**src/rtl/fetch_pc_unit.sv**
```systemverilog
// rtl/fetch_pc_unit.sv - fetch PC register with stall-deferred redirects and saturating statistics
module fetch_pc_unit #(
  parameter logic [31:0] RESET_PC    = 32'h0000_0000,
  parameter int          COUNT_WIDTH = 32
) (
  input  logic                   clk,
  input  logic                   rst_n,
  input  logic                   i2i_stall,
  input  logic                   i2i_flush,
  input  logic                   load_pc_we,
  input  logic [31:0]            load_pc_new_pc,
  output logic [31:0]            fetch_pc,
  output logic                   fetch_valid,
  output logic                   redirect_pending,
  output logic                   misalign_seen,
  output logic [COUNT_WIDTH-1:0] fetch_count,
  output logic [COUNT_WIDTH-1:0] redirect_count,
  output logic [COUNT_WIDTH-1:0] stall_count
);

  localparam logic [COUNT_WIDTH-1:0] CNT_MAX = {COUNT_WIDTH{1'b1}};
  localparam logic [COUNT_WIDTH-1:0] CNT_ONE = COUNT_WIDTH'(1);

  logic [31:0] pc_q;
  logic [31:0] pend_pc;
  logic        pend_valid;
  logic        out_of_reset;
  logic [31:0] target;
  logic        unused_flush;

  // The hazard controller never asserts flush; redirects arrive via load_pc.
  assign unused_flush = i2i_flush;

  assign target           = {load_pc_new_pc[31:2], 2'b00};
  assign fetch_pc         = pc_q;
  assign fetch_valid      = out_of_reset & ~pend_valid;
  assign redirect_pending = pend_valid;

  always_ff @(posedge clk) begin
    if (!rst_n) begin
      pc_q           <= RESET_PC;
      pend_valid     <= 1'b0;
      pend_pc        <= 32'h0;
      out_of_reset   <= 1'b0;
      misalign_seen  <= 1'b0;
      fetch_count    <= '0;
      redirect_count <= '0;
      stall_count    <= '0;
    end else begin
      out_of_reset <= 1'b1;
      if (load_pc_we && (load_pc_new_pc[1:0] != 2'b00)) begin
        misalign_seen <= 1'b1;
      end
      if (!i2i_stall) begin
        // A live redirect beats a latched one; the latched one is dropped.
        if (load_pc_we) begin
          pc_q <= target;
        end else if (pend_valid) begin
          pc_q <= pend_pc;
        end else begin
          pc_q <= pc_q + 32'd4;
        end
        pend_valid <= 1'b0;
        if (fetch_valid && fetch_count != CNT_MAX) begin
          fetch_count <= fetch_count + CNT_ONE;
        end
        if ((load_pc_we || pend_valid) && redirect_count != CNT_MAX) begin
          redirect_count <= redirect_count + CNT_ONE;
        end
      end else begin
        if (load_pc_we) begin
          pend_valid <= 1'b1;
          pend_pc    <= target;
        end
        if (out_of_reset && stall_count != CNT_MAX) begin
          stall_count <= stall_count + CNT_ONE;
        end
      end
    end
  end

endmodule
```
**config.mk**
```make
export PLATFORM = ihp-sg13g2
export DESIGN_NAME = fetch_pc_unit
export DESIGN_NICKNAME = d
export VERILOG_FILES = /design/src/rtl/fetch_pc_unit.sv
export SDC_FILE = /design/constraint.sdc
export NUM_CORES = 1
export LEC_CHECK = 0
export BUFFER_PORTS_ARGS = -buffer_cell sg13g2_buf_2
export CAP_MARGIN = 20
export CELL_PAD_IN_SITES_DETAIL_PLACEMENT = 0
export CELL_PAD_IN_SITES_GLOBAL_PLACEMENT = 1
export CORE_ASPECT_RATIO = 0.5
export CORE_UTILIZATION = 35
export DETAILED_ROUTE_END_ITERATION = 16
export PLACE_DENSITY = 0.62
export REMOVE_ABC_BUFFERS = 1
export SYNTH_ARGS = -nofsm -noshare
export SYNTH_HDL_FRONTEND = slang
export SYNTH_SLANG_ARGS = --single-unit
```
**constraint.sdc**
```tcl
create_clock -name clk -period 3 [get_ports clk]
set_input_delay 0.3 -clock clk [delete_from_list [all_inputs] [get_ports clk]]
set_output_delay 0.3 -clock clk [all_outputs]
set_load 0.05 [all_outputs]
```
==> reports/qor.txt <==
Hold-fix buffers, CTS -> 0
Synth Cell Area -> 17500 sq um
Row count -> 41
Vias/cell -> 5.952
First-pass GRT wire length -> 61.80 mm
CP top delay family -> simple AND/OR/NAND/NOR gates
PD cells -> 295.0 nW/um^2
Pins Over Slew Limit -> 0
Initial antenna violation count -> 0
Worst ir drop on vdd -> 6.281 mV
Number of remaining DRC errors -> 0
Vias in the first global route -> 9078
Most frequent cells in the layout -> buf_2 (166), dfrbpq_1 (159), tiehi (159), nand2_1 (96)
Largest net degree at the start of global routing -> 17
Hold endpoint -> pend_pc[30]
Hpwl dp -> 30.46 mm
DR iter-0 viols -> 554
Prevailing post-synth register cell -> dfrbpq_1
GRT Residual Overflow -> 0
Root Buffer -> buf_16
Post-Place Cell Area -> 19720 sq um
Worst path cell trace -> and4_1 -> nand4_1 -> nor4_2 -> buf_1 -> nor4_1 -> mux2_1
Max-fanout violation count -> 1
Slowest cell on crit path -> nor4_2
Startpoint Class -> register
Nets -> 1526
FILL cells -> 3000
Max cap viols -> 0
Clock tree buffer depth -> 3
Total Routed Length -> 39.67 mm
RSZ-0062 raised after global routing -> no
Final Cycle Share -> 64.31%
Core region area -> 48950 sq um
Worst path bufs/invs -> 1
Crit path kind -> reg2reg
Final hold violations -> 0
Hold Crit Depth -> 3
Total GRT Usage -> 7.677%
Avg WL per Cell -> 26.66 um
Finished Cell Area -> 21950 sq um
Worst R2R Start -> redirect_count[23]
Ports -> 168
Min-delay src -> load_pc_new_pc[30]
Seq/Total Area, Yosys -> 44.51%
Setup TNS -> 0 ns
Worst-path clk slew -> 0.02 ns
Tapcells -> 0
Full die area -> 67830 sq um
HP Class -> in2reg
Library cells used by synthesis -> 36
Outcome -> finished with violations
Clk sink count -> 159
Initial core utilization -> 35.75%
Clock Latency Late Sink -> 0.30 ns
Critical path's largest stage delay -> 0.45 ns
Setup violators final -> 0
Layout cell share with drive strength beyond 1 -> 16.20%
Slew margin rel. -> 82.36%
GP Congestion -> 0.4860
Worst setup EP type -> register
Reg2reg end -> redirect_count[9]
Die Span Y -> 193.1 um
Seq cells post-synth -> 159
DR pass1 iterations -> 5
H-tree depth -> 5
Minimum clock period -> 1.929 ns
Slew @ Worst Pin -> 0.4424 ns
Cts repair resizes -> 0
R2R setup slack -> 1.07 ns
PortBufs -> 164
Most common library cell in the layout ignoring fill and taps -> buf_2
Vias -> 8856
Area Growth Syn to Fin -> 25.43%
Cell count of the worst reg-to-reg path -> 6
Post-CTS Setup Bufs -> 0
Die width -> 351.2 um
Antenna Nets Post-Route -> 0
Arrival @ worst endpoint -> 2.10 ns
Achievable frequency -> 518.3 MHz
CTS Buf Count -> 49
Yosys warnings -> 1
Avg Inst Size Synth -> 15.40 sq um
Failing checks -> max-fanout violations
Peak fanout along the critical path -> 8
LEAKAGE -> 1799 nW
Data required, critical path -> 3.18 ns
Gate Count Post-Synth -> 1136
Worst Skew -> 0.009768 ns
Antenna fix cells -> 0
CTS tree -> done
-- through the flow --
step	setup WS (ns)	util (%)	std cells	total power, W	hold WS (ns)
after floorplan	0.8349	-	1181	0.003145	0.2756
after global placement	1.031	40.29	1438	0.003269	0.2808
after detailed placement	0.9929	40.29	1438	0.003272	0.2873
after CTS	1.021	44.84	1488	0.006528	0.1445
after global routing	0.8899	44.84	1488	0.006664	0.1463
final	1.071	44.84	1488	0.006476	0.1944
-- sequential cells by signal (all words and copies together), names as in the netlist --
name / cells
misalign_seen: 1
redirect_count: 32
redirect_pending: 1
pend_pc: 30
fetch_pc: 30
fetch_count: 32
stall_count: 32
out_of_reset: 1
-- cell type report --
cell class | count | area, sq um | share of cell area, %
multi-input combinational | 819 | 8370 | 38.13
inverter | 42 | 228.6 | 1.041
sequential | 159 | 7789 | 35.49
clock buffer | 49 | 2223 | 10.13
timing repair buffer | 257 | 2166 | 9.869
tie | 161 | 1168 | 5.323
clock inverter | 1 | 5.443 | 0.02480
-- synthesized netlist by cell type (2+ instances only) --
master      n  area, sq um
and3_1     17        215.9
buf_8      11        259.5
inv_1      42        228.6
o21ai_1    77        698.5
nand3b_1    3        38.10
a21oi_1    91        825.6
nor2_1     83        602.4
nor3_1     39        353.8
nand3_1    75        680.4
dfrbpq_1  159         7789
or4_1       8        116.1
buf_1      71        515.3
nand4_1    44        479.0
a21o_1      8        101.6
or3_1      37        469.9
nor4_2      7        152.4
nor3_2      2        32.66
mux2_1     47        852.8
and4_1     19        275.8
a221oi_1   19        275.8
nor2_2      3        32.66
nand2b_1    8        72.58
buf_4       6        87.09
nor2b_1    13        117.9
a21oi_2    11        159.7
nand2_1    96        696.7
nor4_1     27        293.9
buf_2      26        235.9
a22oi_1    22        238.7
or2_1      11        99.79
and2_1     49        444.5
-- metal layers --
metal	wire length (um)	up-vias	track usage (%)	part of all wire, %
Metal2	22890	4012	19.76	58
Metal3	16260	118	11.77	41
Metal4	523	0	0.02550	1.3
Metal5	0	-	0	0
Metal1	-	4726	-	-
-- where the power goes --
| group | total (W) | switching [W] | internal (W) |
|---|---|---|---|
| logic | 0.000288 | 0.000205 | 0.0000838 |
| clock network | 0.00322 | 0.000858 | 0.00236 |
| registers | 0.00296 | 0.0000322 | 0.00293 |
| total | 0.00648 | 0.00109 | 0.00538 |
-- cell families after synthesis --
logic type / count (synthesis) / share of synthesized area, %
AO/OA/AOI/OAI: 228 / 13.14
other: 2 / 0.08295
flip-flops: 159 / 44.51
AND/OR/NAND/NOR: 544 / 29.81
buffers and inverters: 156 / 7.579
multiplexers: 47 / 4.873
-- how the worst max path moves through the flow --
stage | from | to | slack, ns | depth (start not counted)
2_1_floorplan | rst_n | fetch_pc[30] | 0.83 | 4
3_3_place_gp | load_pc_we | redirect_count[26] | 1.03 | 9
3_5_place_dp | load_pc_we | redirect_count[25] | 0.99 | 9
4_1_cts | redirect_count[23] | redirect_count[9] | 1.02 | 6
5_1_grt | redirect_count[23] | redirect_count[9] | 0.89 | 6
6_report | redirect_count[23] | redirect_count[9] | 1.07 | 6
-- worst register-to-register path, stage delays in order (launching register included) --
cell and delay (ns):
dfrbpq_1 0.24, and4_1 0.21, nand4_1 0.41, nor4_2 0.45, buf_1 0.26, nor4_1 0.09
mux2_1 0.14
Power figures use the tool's default switching activity.
